--- src/rtl/press_if.sv ---
// Handshake bundle between the game controller/button conditioners and press_arbiter.
interface press_if #(
  parameter int N      = 2,
  parameter int DROP_W = 8
);
  localparam int IDW = (N > 1) ? $clog2(N) : 1;

  logic              start;
  logic              stop;
  logic [N-1:0]      press;
  logic [N-1:0]      grant;
  logic [IDW-1:0]    grant_id;
  logic              busy;
  logic [DROP_W-1:0] drop_cnt;

  modport master (
    output start, stop, press,
    input  grant, grant_id, busy, drop_cnt
  );

  modport slave (
    input  start, stop, press,
    output grant, grant_id, busy, drop_cnt
  );
endinterface

--- src/rtl/press_arbiter.sv ---
// Round-robin arbiter for single-cycle button presses with post-grant lockout.
// Optional macro PRESS_QUEUE_EN holds presses seen during lockout for the next decision.
//
// state     | meaning
// S_IDLE    | disarmed, presses ignored and not counted
// S_ARMED   | waiting for a press; decides a winner on any request
// S_LOCKOUT | post-grant lockout, busy=1, presses dropped (or queued)
module press_arbiter #(
  parameter int N           = 2,
  parameter int LOCK_CYCLES = 4,
  parameter int DROP_W      = 8
) (
  input logic   Clock,
  input logic   Reset,
  press_if.slave bus
);
  localparam int IDW = (N > 1) ? $clog2(N) : 1;
  localparam int CW  = (LOCK_CYCLES > 1) ? $clog2(LOCK_CYCLES) : 1;
  localparam int PW  = $clog2(N + 1);

  typedef enum logic [1:0] {S_IDLE, S_ARMED, S_LOCKOUT} state_t;

  state_t            state_q, state_n;
  logic [CW-1:0]     cnt_q, cnt_n;
  logic [IDW-1:0]    ptr_q, ptr_n;
  logic [N-1:0]      grant_q, grant_n;
  logic [IDW-1:0]    id_q, id_n;
  logic [DROP_W-1:0] drop_q, drop_n;
  logic [PW-1:0]     drop_add;
  logic [DROP_W:0]   drop_sum;

  logic [N-1:0]      req;
  logic [N-1:0]      arm_drop;
  logic [N-1:0]      lock_drop;
  logic              win_found;
  logic [IDW-1:0]    win_idx;
  logic [N-1:0]      win_oh;

  function automatic logic [PW-1:0] popcnt(input logic [N-1:0] v);
    logic [PW-1:0] c;
    c = '0;
    for (int i = 0; i < N; i++) c = c + PW'(v[i]);
    return c;
  endfunction

`ifdef PRESS_QUEUE_EN
  logic [N-1:0] pend_q, pend_n;

  assign req       = pend_q | bus.press;
  // Already-pending requesters losing again are kept, not counted twice.
  assign arm_drop  = bus.press & ~pend_q & ~win_oh;
  assign lock_drop = bus.press & pend_q;

  always_comb begin
    pend_n = pend_q;
    if (bus.stop) begin
      pend_n = '0;
    end else if (state_q == S_LOCKOUT) begin
      pend_n = pend_q | bus.press;
    end else if (state_q == S_ARMED && win_found) begin
      pend_n = pend_q & ~win_oh;
    end
  end

  always_ff @(posedge Clock) begin
    if (Reset) pend_q <= '0;
    else       pend_q <= pend_n;
  end
`else
  assign req       = bus.press;
  assign arm_drop  = req & ~win_oh;
  assign lock_drop = bus.press;
`endif

  always_comb begin
    win_found = 1'b0;
    win_idx   = '0;
    for (int i = 0; i < N; i++) begin
      if (!win_found && req[(int'(ptr_q) + i) % N]) begin
        win_found = 1'b1;
        win_idx   = IDW'((int'(ptr_q) + i) % N);
      end
    end
    win_oh          = '0;
    win_oh[win_idx] = win_found;
  end

  always_comb begin
    state_n  = state_q;
    cnt_n    = cnt_q;
    ptr_n    = ptr_q;
    grant_n  = '0;
    id_n     = id_q;
    drop_add = '0;
    case (state_q)
      S_IDLE: begin
        if (!bus.stop && bus.start) state_n = S_ARMED;
      end
      S_ARMED: begin
        if (bus.stop) begin
          state_n = S_IDLE;
        end else if (win_found) begin
          state_n  = S_LOCKOUT;
          cnt_n    = CW'(LOCK_CYCLES - 1);
          grant_n  = win_oh;
          id_n     = win_idx;
          ptr_n    = (win_idx == IDW'(N - 1)) ? '0 : win_idx + IDW'(1);
          drop_add = popcnt(arm_drop);
        end
      end
      S_LOCKOUT: begin
        if (bus.stop) begin
          state_n = S_IDLE;
        end else begin
          drop_add = popcnt(lock_drop);
          if (cnt_q == '0) state_n = S_ARMED;
          else             cnt_n   = cnt_q - CW'(1);
        end
      end
      default: state_n = S_IDLE;
    endcase
  end

  assign drop_sum = {1'b0, drop_q} + (DROP_W + 1)'(drop_add);
  assign drop_n   = drop_sum[DROP_W] ? '1 : drop_sum[DROP_W-1:0];

  always_ff @(posedge Clock) begin
    if (Reset) begin
      state_q <= S_IDLE;
      cnt_q   <= '0;
      ptr_q   <= '0;
      grant_q <= '0;
      id_q    <= '0;
      drop_q  <= '0;
    end else begin
      state_q <= state_n;
      cnt_q   <= cnt_n;
      ptr_q   <= ptr_n;
      grant_q <= grant_n;
      id_q    <= id_n;
      drop_q  <= drop_n;
    end
  end

  assign bus.grant    = grant_q;
  assign bus.grant_id = id_q;
  assign bus.busy     = (state_q == S_LOCKOUT);
  assign bus.drop_cnt = drop_q;
endmodule

--- src/flat_wrapper.sv ---
// flat-port wrapper written by rule: the top's interface ports become plain ports
module press_arbiter_flat 
#(
  parameter int N           = 2,
  parameter int LOCK_CYCLES = 4,
  parameter int DROP_W      = 8
)
  (Clock, Reset, bus_start, bus_stop, bus_press, bus_grant, bus_grant_id, bus_busy, bus_drop_cnt);
  press_if #(.N(N), .DROP_W(DROP_W)) bus_i ();
  input logic Clock;
  input logic Reset;
  input wire logic [$bits(bus_i.start)-1:0] bus_start;
  input wire logic [$bits(bus_i.stop)-1:0] bus_stop;
  input wire logic [$bits(bus_i.press)-1:0] bus_press;
  output wire logic [$bits(bus_i.grant)-1:0] bus_grant;
  output wire logic [$bits(bus_i.grant_id)-1:0] bus_grant_id;
  output wire logic [$bits(bus_i.busy)-1:0] bus_busy;
  output wire logic [$bits(bus_i.drop_cnt)-1:0] bus_drop_cnt;
  assign bus_i.start = bus_start;
  assign bus_i.stop = bus_stop;
  assign bus_i.press = bus_press;
  assign bus_grant = bus_i.grant;
  assign bus_grant_id = bus_i.grant_id;
  assign bus_busy = bus_i.busy;
  assign bus_drop_cnt = bus_i.drop_cnt;
  press_arbiter #(.N(N), .LOCK_CYCLES(LOCK_CYCLES), .DROP_W(DROP_W)) u_core (.Clock(Clock), .Reset(Reset), .bus(bus_i));
endmodule
--- config.mk ---
export PLATFORM = asap7
export DESIGN_NAME = press_arbiter_flat
export DESIGN_NICKNAME = d
export VERILOG_FILES = /design/src/rtl/press_if.sv /design/src/rtl/press_arbiter.sv /design/src/flat_wrapper.sv
export SDC_FILE = /design/constraint.sdc
export NUM_CORES = 1
export LEC_CHECK = 0
export ABC_CLOCK_PERIOD_IN_PS = 480
export BUFFER_PORTS_ARGS = -buffer_cell BUFx3_ASAP7_75t_R
export CAP_MARGIN = 10
export CORE_UTILIZATION = 40
export CORNER = TC
export DETAILED_ROUTE_END_ITERATION = 12
export PLACE_DENSITY_LB_ADDON = 0.12
export SETUP_SLACK_MARGIN = 40.0
export SYNTH_ARGS = -nofsm -noshare
export SYNTH_HDL_FRONTEND = slang
export SYNTH_SLANG_ARGS = --single-unit
--- constraint.sdc ---
# times in ps, capacitances in fF
create_clock -name Clock -period 480 [get_ports Clock]
set_input_delay 48 -clock Clock [delete_from_list [all_inputs] [get_ports Clock]]
set_output_delay 48 -clock Clock [all_outputs]
set_load 5 [all_outputs]
==> impl_metrics.toml, run 1 <==
[status]
outcome = "completed"

[floorplanning]
ioPinCount = 18
rows = 20
fp.dieH_um = 7.54
start_util_pct = 41.3
die_area_um2 = 56.9
die_x_um = 7.54
core_area_um2 = 29.7

[clocking]
cts-hold-fix-buffers = 0
numCtsBuffers = 3
cts_setup_buffers = 0
clockBufferDepth = 2
clkTransAtPathRegs_ps = 29
clock-root-buffer = "BUFx2"
clock_sinks = 16
postCtsResizedCells = 0
htreeDepth = 1
clk_latency_ps = 44
cts_tree = "done"

[power]
p_clk_share_pct = 31.6
finalPower_mw = 0.0729
internal_power_mw = 0.0546
p_per_area_mw_per_mm2 = 4950
p_leak_nw = 14.1
switching_share_pct = 25.0
ir_worst_vdd_mv = 2.35
power_frac_comb_pct = 11.4
p_seq_share_pct = 57.0
switching_power_mw = 0.0182

[place]
gp_congestion = 0.466
place_area_um2 = 14.4
dp_slack_ps = 178
port_buffers = 17
dp_hpwl_um = 147

[logic_synthesis]
yosysSeqAreaShare_pct = 38.0
synthCells = 101
ys_types = 26
netlist.top_cell.by_area = "DFFHQNx1"
yosys.area.top_type_share_pct = 38.0
ys_ff_latch = 16
ys_top_cells_by_area = "DFFHQNx1 38%, INVx1 8.2%, AOI21x1 7.6%"
synth.avg_cell_area_um2 = 0.122
synthArstFlopShare_pct = 0
ys_warn_count = 1
syn_area_um2 = 12.3
synth_nets = 108
synth-main-ff-cell = "DFFHQNx1"

[timing]
finClkSkew_ps = 3.08
maxSlewHeadroom_pct = 81.4
report.final.setup_viol = 0
tightest_slew_ps = 59.4
setup_slack_ps = 177
finalHoldViolations = 0
rsz0062_at_grt = "false"
max_freq_mhz = 3300
period_share_pct = 63.0
slew_viol_final = 0
finalSetupTns_ps = 0
period_needed_ps = 303

[final_layout]
final_common_cell = "INVx1"
drive_above_1_share_pct = 31.6
final_area_um2 = 14.7
nNetsFinal = 125
area_delta_synth_final_pct = 19.8
antennaDiodeCount = 0
final_cell_mix = "23 x INVx1, 17 x BUFx3, 16 x DFFHQNx1"

[min_path]
hp-class = "in -> reg"

[detailed_routing]
drt_iter0_drc = 24
first_pass_iters = 2
ant_nets = 0
vias = 817
drt_wl_total_um = 183
drc = 0
via_per_inst = 5.20
wl_per_cell_um = 1.17

[run]
max_cap_viol_count = 0

[setup_path]
regToRegSetupSlack_ps = 177
crit_required_ps = 511
crit_path_start_kind = "register"
worstPathArrival_ps = 333
critPathKind = "reg -> reg"
cp_max_fo = 6
cp-end-kind = "register"

[grt]
grt_pass1_wl_um = 318
m4_usage_pct = 1.87
grt_util_m2_pct = 9.83
track_usage_pct = 4.27
grt_pass1_vias = 786
grt_start_max_net_pins = 14
grt-ovfl-total = 0
busiest_layer = "M2"
use_m3_pct = 7.17
[final timing paths]
check / startpoint / end / depth (start not counted)
worst max-delay path: u_core.state_q[0] / u_core.bus.drop_cnt[1] / 6
worst min-delay path: Reset / u_core.bus.drop_cnt[1] / 2
worst max register to register: u_core.state_q[0] / u_core.bus.drop_cnt[1] / 6
worst min register to register: u_core.bus.drop_cnt[7] / u_core.bus.drop_cnt[7] / 1
[state kept, by name (all words and copies together) (netlist names)]
register / count
u_core.bus.grant_id: 1
u_core.ptr_q: 1
u_core.state_q: 2
u_core.bus.grant: 2
u_core.cnt_q: 2
u_core.bus.drop_cnt: 8
[metrics by stage]
| step | std cells | util, % | hold slack [ps] |
|---|---|---|---|
| floorplan | 101 | - | 56.8 |
| global placement | 153 | 48.4 | 60.7 |
| detailed placement | 153 | 48.4 | 61.2 |
| CTS | 157 | 49.5 | 23.5 |
| global route | 157 | 49.5 | 22.8 |
| finish | 157 | 49.5 | 25.0 |
[synthesized netlist by cell type, types with 3 or more instances]
| library cell | instances |
|---|---|
| NOR2x1 | 4 |
| OR3x1 | 7 |
| OR4x1 | 5 |
| AO21x1 | 8 |
| DFFHQNx1 | 16 |
| INVx1 | 23 |
| AOI21x1 | 8 |
| OA211x2 | 3 |
[power by group through the flow]
stage / registers (mW) / logic [mW] / clock network, mW
after CTS: 0.0415 / 0.00839 / 0.0238
after global routing: 0.0416 / 0.00875 / 0.0248
final: 0.0415 / 0.00831 / 0.0230
after detailed placement: 0.0433 / 0.00835 / 0
after global placement: 0.0432 / 0.00835 / 0
after floorplan: 0.0432 / 0.00629 / 0
[worst max-delay path, stage by stage (launching register included)]
cell	delay [ps]
DFFHQNx1	73
INVx1	26
OR3x1	35
AO21x1	35
AO21x2	39
OR4x1	62
AOI21x1	19
[cells by family after synthesis]
kind of cell / synth area share, %
AO/OA/AOI/OAI: 21.9
XOR/XNOR: 5.34
adder cells (fa/ha/maj): 1.66
buffers and inverters: 13.3
flip-flops: 38.0
AND/OR/NAND/NOR: 19.8
[cell type report]
type,instances,area (um^2)
well taps,40,1.17
fillers,179,15.0
multi-input cells,56,5.99
repair buffers,17,1.49
flip-flops and latches,16,4.67
inverters,24,1.08
clock buffers,4,0.335
[layer usage]
| metal | vias up | wire [um] |
|---|---|---|
| M1 | 355 | - |
| M2 | 414 | 79 |
| M3 | 35 | 81 |
| M4 | 13 | 13 |
| M5 | 0 | 8 |
| M6 | 0 | 0 |
| M7 | - | 0 |
Power figures use the tool's default switching activity.
==> run 2: changes to the inputs <==
--- a/config.mk
+++ b/config.mk
@@ -5,7 +5,8 @@
 export SDC_FILE = /design/constraint.sdc
 export NUM_CORES = 1
 export LEC_CHECK = 0
-export ABC_CLOCK_PERIOD_IN_PS = 480
+export ABC_AREA = 1
+export ABC_CLOCK_PERIOD_IN_PS = 305
 export BUFFER_PORTS_ARGS = -buffer_cell BUFx3_ASAP7_75t_R
 export CAP_MARGIN = 10
 export CORE_UTILIZATION = 40
==> constraint.sdc (replaced) <==
# times in ps, capacitances in fF
create_clock -name Clock -period 305 [get_ports Clock]
set_input_delay 30.5 -clock Clock [delete_from_list [all_inputs] [get_ports Clock]]
set_output_delay 30.5 -clock Clock [all_outputs]
set_load 5 [all_outputs]
==> run 2 against run 1 <==
  * Combinational power increased to 3.3 times the previous value
  * Largest power group unchanged
  * Critical path depth up 3
  * Count of clock-buffer cells in the layout unchanged
  * Core utilization about the same
  * Global-route usage increased by 0.50 points
  * Via count increased by 18%
==> impl_metrics.toml, run 2 <==
[floorplanning]
fp.dieH_um = 8.13
core_area_um2 = 36.2
rows = 22
die_area_um2 = 66.1
die_x_um = 8.13
start_util_pct = 41.5
ioPinCount = 18

[final_layout]
nNetsFinal = 147
final_common_cell = "INVx1"
final_cell_mix = "22 x INVx1, 21 x BUFx3, 14 x DFFHQNx1"
final-seq-area_um2 = 4.69
multi_input_area_um2 = 8.56
antennaDiodeCount = 0
drive_above_1_share_pct = 34.5
area_delta_synth_final_pct = 19.3
layout.filler_cells = 205
largest_reg_flops = 8
final_area_um2 = 17.9
fin_util_pct = 49.5

[logic_synthesis]
synth_nets = 125
synth-main-ff-cell = "DFFHQNx1"
yosysMostFrequentCell = "INVx1"
synthCells = 118
synthArstFlopShare_pct = 0
syn_area_um2 = 15.0
synth_adder_area_share_pct = 1.36
yosys.area.top_type_share_pct = 31.0
synth.avg_cell_area_um2 = 0.127
ys_ff_latch = 16
synth_compound_area_share_pct = 20.3
synthSimpleGateAreaFrac_pct = 30.8
yosysSeqAreaShare_pct = 31.0
ys_types = 29
ys_warn_count = 1
ys_top_cells_by_area = "DFFHQNx1 31%, AOI21x1 9.3%, NAND2x1 7.0%"
synth_common_cells = "22 x INVx1, 16 x DFFHQNx1, 12 x AOI21x1, 12 x NAND2x1, 6 x OAI21x1"
synth_comb_area_leader = "simple AND/OR/NAND/NOR gates"
synth_xor_area_share_pct = 4.36
netlist.top_cell.by_area = "DFFHQNx1"

[clocking]
clock_sinks = 16
htreeDepth = 1
clkTransAtPathRegs_ps = 30
clk_latency_ps = 44
cts_tree = "done"
clock-root-buffer = "BUFx2"
clockBufferDepth = 2
numCtsBuffers = 3
cts-hold-fix-buffers = 0

[status]
outcome = "completed"

[place]
dp_hpwl_um = 200
port_buffers = 17
gp_congestion = 0.477
place_area_um2 = 17.2

[setup_path]
cp-startpoint = "u_core.state_q[0]"
critical_path_cell_count = 9
worstPathArrival_ps = 292
timing.rr.start = "u_core.state_q[0]"
worstPathBufferInverterCount = 2
slowest_stage = "DFFHQNx2"
cp_top_family = "flip-flops"
cp_max_fo = 5
crit_chain = "INVx3, NOR3x2, NAND2x2, NOR2x1, INVx1, AOI21x1, NAND2x2, OAI21x1, AOI21x1"
crit_required_ps = 336
critPathKind = "reg -> reg"
worst_r2r_path_depth = 9
cp-end-kind = "register"
cpPeakStageDelay_ps = 85
crit_path_start_kind = "register"

[grt]
grt-ovfl-total = 0
grt_pass1_vias = 966
grt_start_max_net_pins = 13
track_usage_pct = 4.77
grt_pass1_wl_um = 396

[timing]
rsz0062_at_grt = "true"
finClkSkew_ps = 3.25
report.final.setup_viol = 0
finalHoldViolations = 0
finalSetupTns_ps = 0
period_needed_ps = 261
slew_viol_final = 0
whs_ps = 6.68
period_share_pct = 85.6
tightest_slew_ps = 56.4
max_freq_mhz = 3830
maxSlewHeadroom_pct = 82.4

[detailed_routing]
vias = 968
ant_nets = 0
first_pass_iters = 2
drt_iter0_drc = 6
via_per_inst = 5.29
routed-wl-m4_um = 16
m3_length_um = 115
drc = 0
wl_per_cell_um = 1.31
drt_wl_total_um = 240
routedLengthm2_um = 101
top_layer_used = "M5"

[power]
p_leak_nw = 16.2
internal_power_mw = 0.0946
ir_worst_vdd_mv = 2.06
power_frac_comb_pct = 20.4
p_per_area_mw_per_mm2 = 7500
p_clk_share_pct = 27.4
switching_share_pct = 29.6
p_seq_share_pct = 52.3
switching_power_mw = 0.0398

[min_path]
hp-class = "in -> reg"
min_from = "Reset"
hold_depth = 2

[run]
max_cap_viol_count = 0
-- run 2: worst paths after layout --
path,endpoint,slack [ps]
min,u_core.cnt_q[0],7
min reg2reg,u_core.cnt_q[1],66
max,u_core.bus.drop_cnt[6],44
max reg2reg,u_core.bus.drop_cnt[6],44
-- run 2: cells by family after synthesis --
group | Yosys count
simple gates | 40
buf+inv | 30
fa+ha+maj | 1
compound gates | 27
flops | 16
xor+xnor | 4
-- run 2: stage by stage --
step	power (mW)	worst slack (ps)	std cells
5_1_grt	0.138	33.9	183
2_1_floorplan	0.0944	51.1	118
6_report	0.134	43.9	183
4_1_cts	0.134	40.0	182
3_5_place_dp	0.0983	26.2	175
3_3_place_gp	0.0982	28.8	175
-- run 2: layout make-up --
class                      instances  area share [%]
sequential                        16            26.2
tap                               44            7.15
clock buffer                       4            1.87
inverter                          26            6.83
multi-input combinational         72            47.7
timing repair buffer              21            10.2
-- run 2: per-layer routing --
metal	global-route usage (%)	vias to the layer above
M1	-	406
M2	9.94	517
M3	9.50	34
M4	2.06	11
M5	1.77	0
M6	0	0
M7	0	-
-- run 2: repair_timing --
| item | in CTS | in global routing |
|---|---|---|
| resized for setup | 2 | 0 |
| setup buffers | 3 | 1 |
| setup endpoints to repair | 8 | 8 |
| cloned | 0 | 0 |
| pin swaps | 4 | 7 |
-- run 2: power groups by stage --
stage | sequential, mW | combinational (mW) | clock (mW)
finish | 0.0703 | 0.0274 | 0.0368
global route | 0.0704 | 0.0288 | 0.0383
CTS | 0.0704 | 0.0266 | 0.0373
detailed placement | 0.0733 | 0.0251 | 0
global placement | 0.0733 | 0.0250 | 0
floorplan | 0.0724 | 0.0220 | 0
==> run 3: changes to the inputs <==
==> constraint.sdc (replaced) <==
# times in ps, capacitances in fF
create_clock -name Clock -period 305 [get_ports Clock]
set_input_delay 45.75 -clock Clock [delete_from_list [all_inputs] [get_ports Clock]]
set_output_delay 45.75 -clock Clock [all_outputs]
set_load 5 [all_outputs]
==> run 3 against run 2 <==
  * Clock power hardly changed
  * Count of clock-buffer cells in the layout stayed put
  * Final cell count stayed put
  * Combinational power is 4% lower
  * Global-route usage stayed put
  * Design area stayed put
  * Non-clock buffer count stayed put
  * Clock skew hardly changed
  * Sequential power hardly changed
  * Core utilization stayed put
  * Wire length is 0.42% lower
  * Register-to-register slack hardly changed
==> impl_metrics.toml, run 3 (synthesized netlist as in run 2, its figures left out) <==
[floorplanning]
ioPinCount = 18
die_area_um2 = 66.1
core_area_um2 = 36.2
rows = 22
fp.dieH_um = 8.13
start_util_pct = 41.5
die_x_um = 8.13

[clocking]
clkTransAtPathRegs_ps = 30
clock-root-buffer = "BUFx2"
numCtsBuffers = 3
clk_latency_ps = 44
htreeDepth = 1
clock_sinks = 16
cts_tree = "done"
clockBufferDepth = 2

[grt]
grt_pass1_wl_um = 396
track_usage_pct = 4.77
grt_pass1_vias = 966
grt-ovfl-total = 0
grt_start_max_net_pins = 13

[final_layout]
final_common_cell = "INVx1"
largest_reg_flops = 8
nNetsFinal = 147
antennaDiodeCount = 0
drive_above_1_share_pct = 34.5
final_cell_mix = "22 x INVx1, 21 x BUFx3, 14 x DFFHQNx1"
area_delta_synth_final_pct = 19.3
instances_no_fill = 183

[place]
gp_congestion = 0.477
dp_hpwl_um = 200
port_buffers = 17
place_inst = 175

[detailed_routing]
ant_nets = 0
via_per_inst = 5.28
first_pass_iters = 2
drt_wl_total_um = 239
drc = 0
vias = 967
drt_iter0_drc = 6
wl_per_cell_um = 1.31

[timing]
rsz0062_at_grt = "true"
maxSlewHeadroom_pct = 82.3
max_freq_mhz = 3820
finalSetupTns_ps = 0
tightest_slew_ps = 56.5
report.final.setup_viol = 0
whs_ps = 22.0
slew_viol_final = 0
finalHoldViolations = 0
finClkSkew_ps = 3.23
period_share_pct = 85.9
period_needed_ps = 262

[run]
max_cap_viol_count = 0

[status]
outcome = "completed"

[setup_path]
crit_path_start_kind = "register"
slowest_stage = "DFFHQNx2"
cpPeakStageDelay_ps = 85
cp-end-kind = "register"
worstPathArrival_ps = 293
critPathKind = "reg -> reg"
crit_required_ps = 336
crit_chain = "INVx3, NOR3x2, NAND2x2, NOR2x1, INVx1, AOI21x1, NAND2x2, OAI21x1, AOI21x1"
cp_max_fo = 5

[power]
switching_share_pct = 29.6
internal_power_mw = 0.0938
p_per_area_mw_per_mm2 = 7440
p_clk_share_pct = 27.6
switching_power_mw = 0.0395
p_leak_nw = 16.3
ir_worst_vdd_mv = 2.05
power_frac_comb_pct = 19.7
p_seq_share_pct = 52.8
finalPower_mw = 0.133

[min_path]
hp-class = "in -> reg"
[run 3: worst max-delay path, delay by kind of cell (launching register included)]
family / cells / cell delay (ps)
flops: 1 / 85
simple gates: 4 / 79
buf+inv: 2 / 35
compound gates: 3 / 46
[run 3: repair_timing]
| action | in CTS | in global routing |
|---|---|---|
| cloned | 0 | 0 |
| pin swaps | 4 | 7 |
| resized for setup | 2 | 0 |
| setup buffers | 3 | 1 |
| setup endpoints to repair | 9 | 8 |
| hold buffers | 0 | 0 |
[run 3: area by class of cell]
class	instances	area [um^2]
fill	206	18.3
multi-input combinational	72	8.56
sequential	16	4.69
timing repair buffer	21	1.84
tap	44	1.28
inverter	26	1.22
clock buffer	4	0.335
[run 3: metrics by stage]
step / setup WS [ps] / instance area, um^2 / util [%]
global route: 32.9 / 17.9 / 49.5
CTS: 40.0 / 17.8 / 49.2
floorplan: 51.1 / 15.0 / -
finish: 43.0 / 17.9 / 49.5
detailed placement: 26.2 / 17.2 / 47.5
global placement: 28.8 / 17.2 / 47.5
[run 3: metal layers]
metal	track usage, %	vias to the layer above	wire length [um]
M4	2.06	11	16
M5	1.77	0	7
M6	0	0	0
M7	0	-	0
M2	9.94	516	101
M3	9.50	34	113
M1	-	406	-
[run 3: power groups by stage]
stage | clock network, mW | logic [mW] | registers, mW
3_5_place_dp | 0 | 0.0251 | 0.0733
6_report | 0.0368 | 0.0262 | 0.0704
3_3_place_gp | 0 | 0.0250 | 0.0733
4_1_cts | 0.0373 | 0.0266 | 0.0704
2_1_floorplan | 0 | 0.0220 | 0.0724
5_1_grt | 0.0383 | 0.0276 | 0.0706
[run 3: worst paths after layout]
| check | start | end | slack (ps) | depth (start not counted) |
|---|---|---|---|---|
| worst max-delay path | u_core.state_q[0] | u_core.bus.drop_cnt[6] | 43 | 9 |
| worst min-delay path | Reset | u_core.cnt_q[0] | 22 | 2 |
| worst max register to register | u_core.state_q[0] | u_core.bus.drop_cnt[6] | 43 | 9 |
| worst min register to register | u_core.cnt_q[1] | u_core.cnt_q[1] | 66 | 1 |
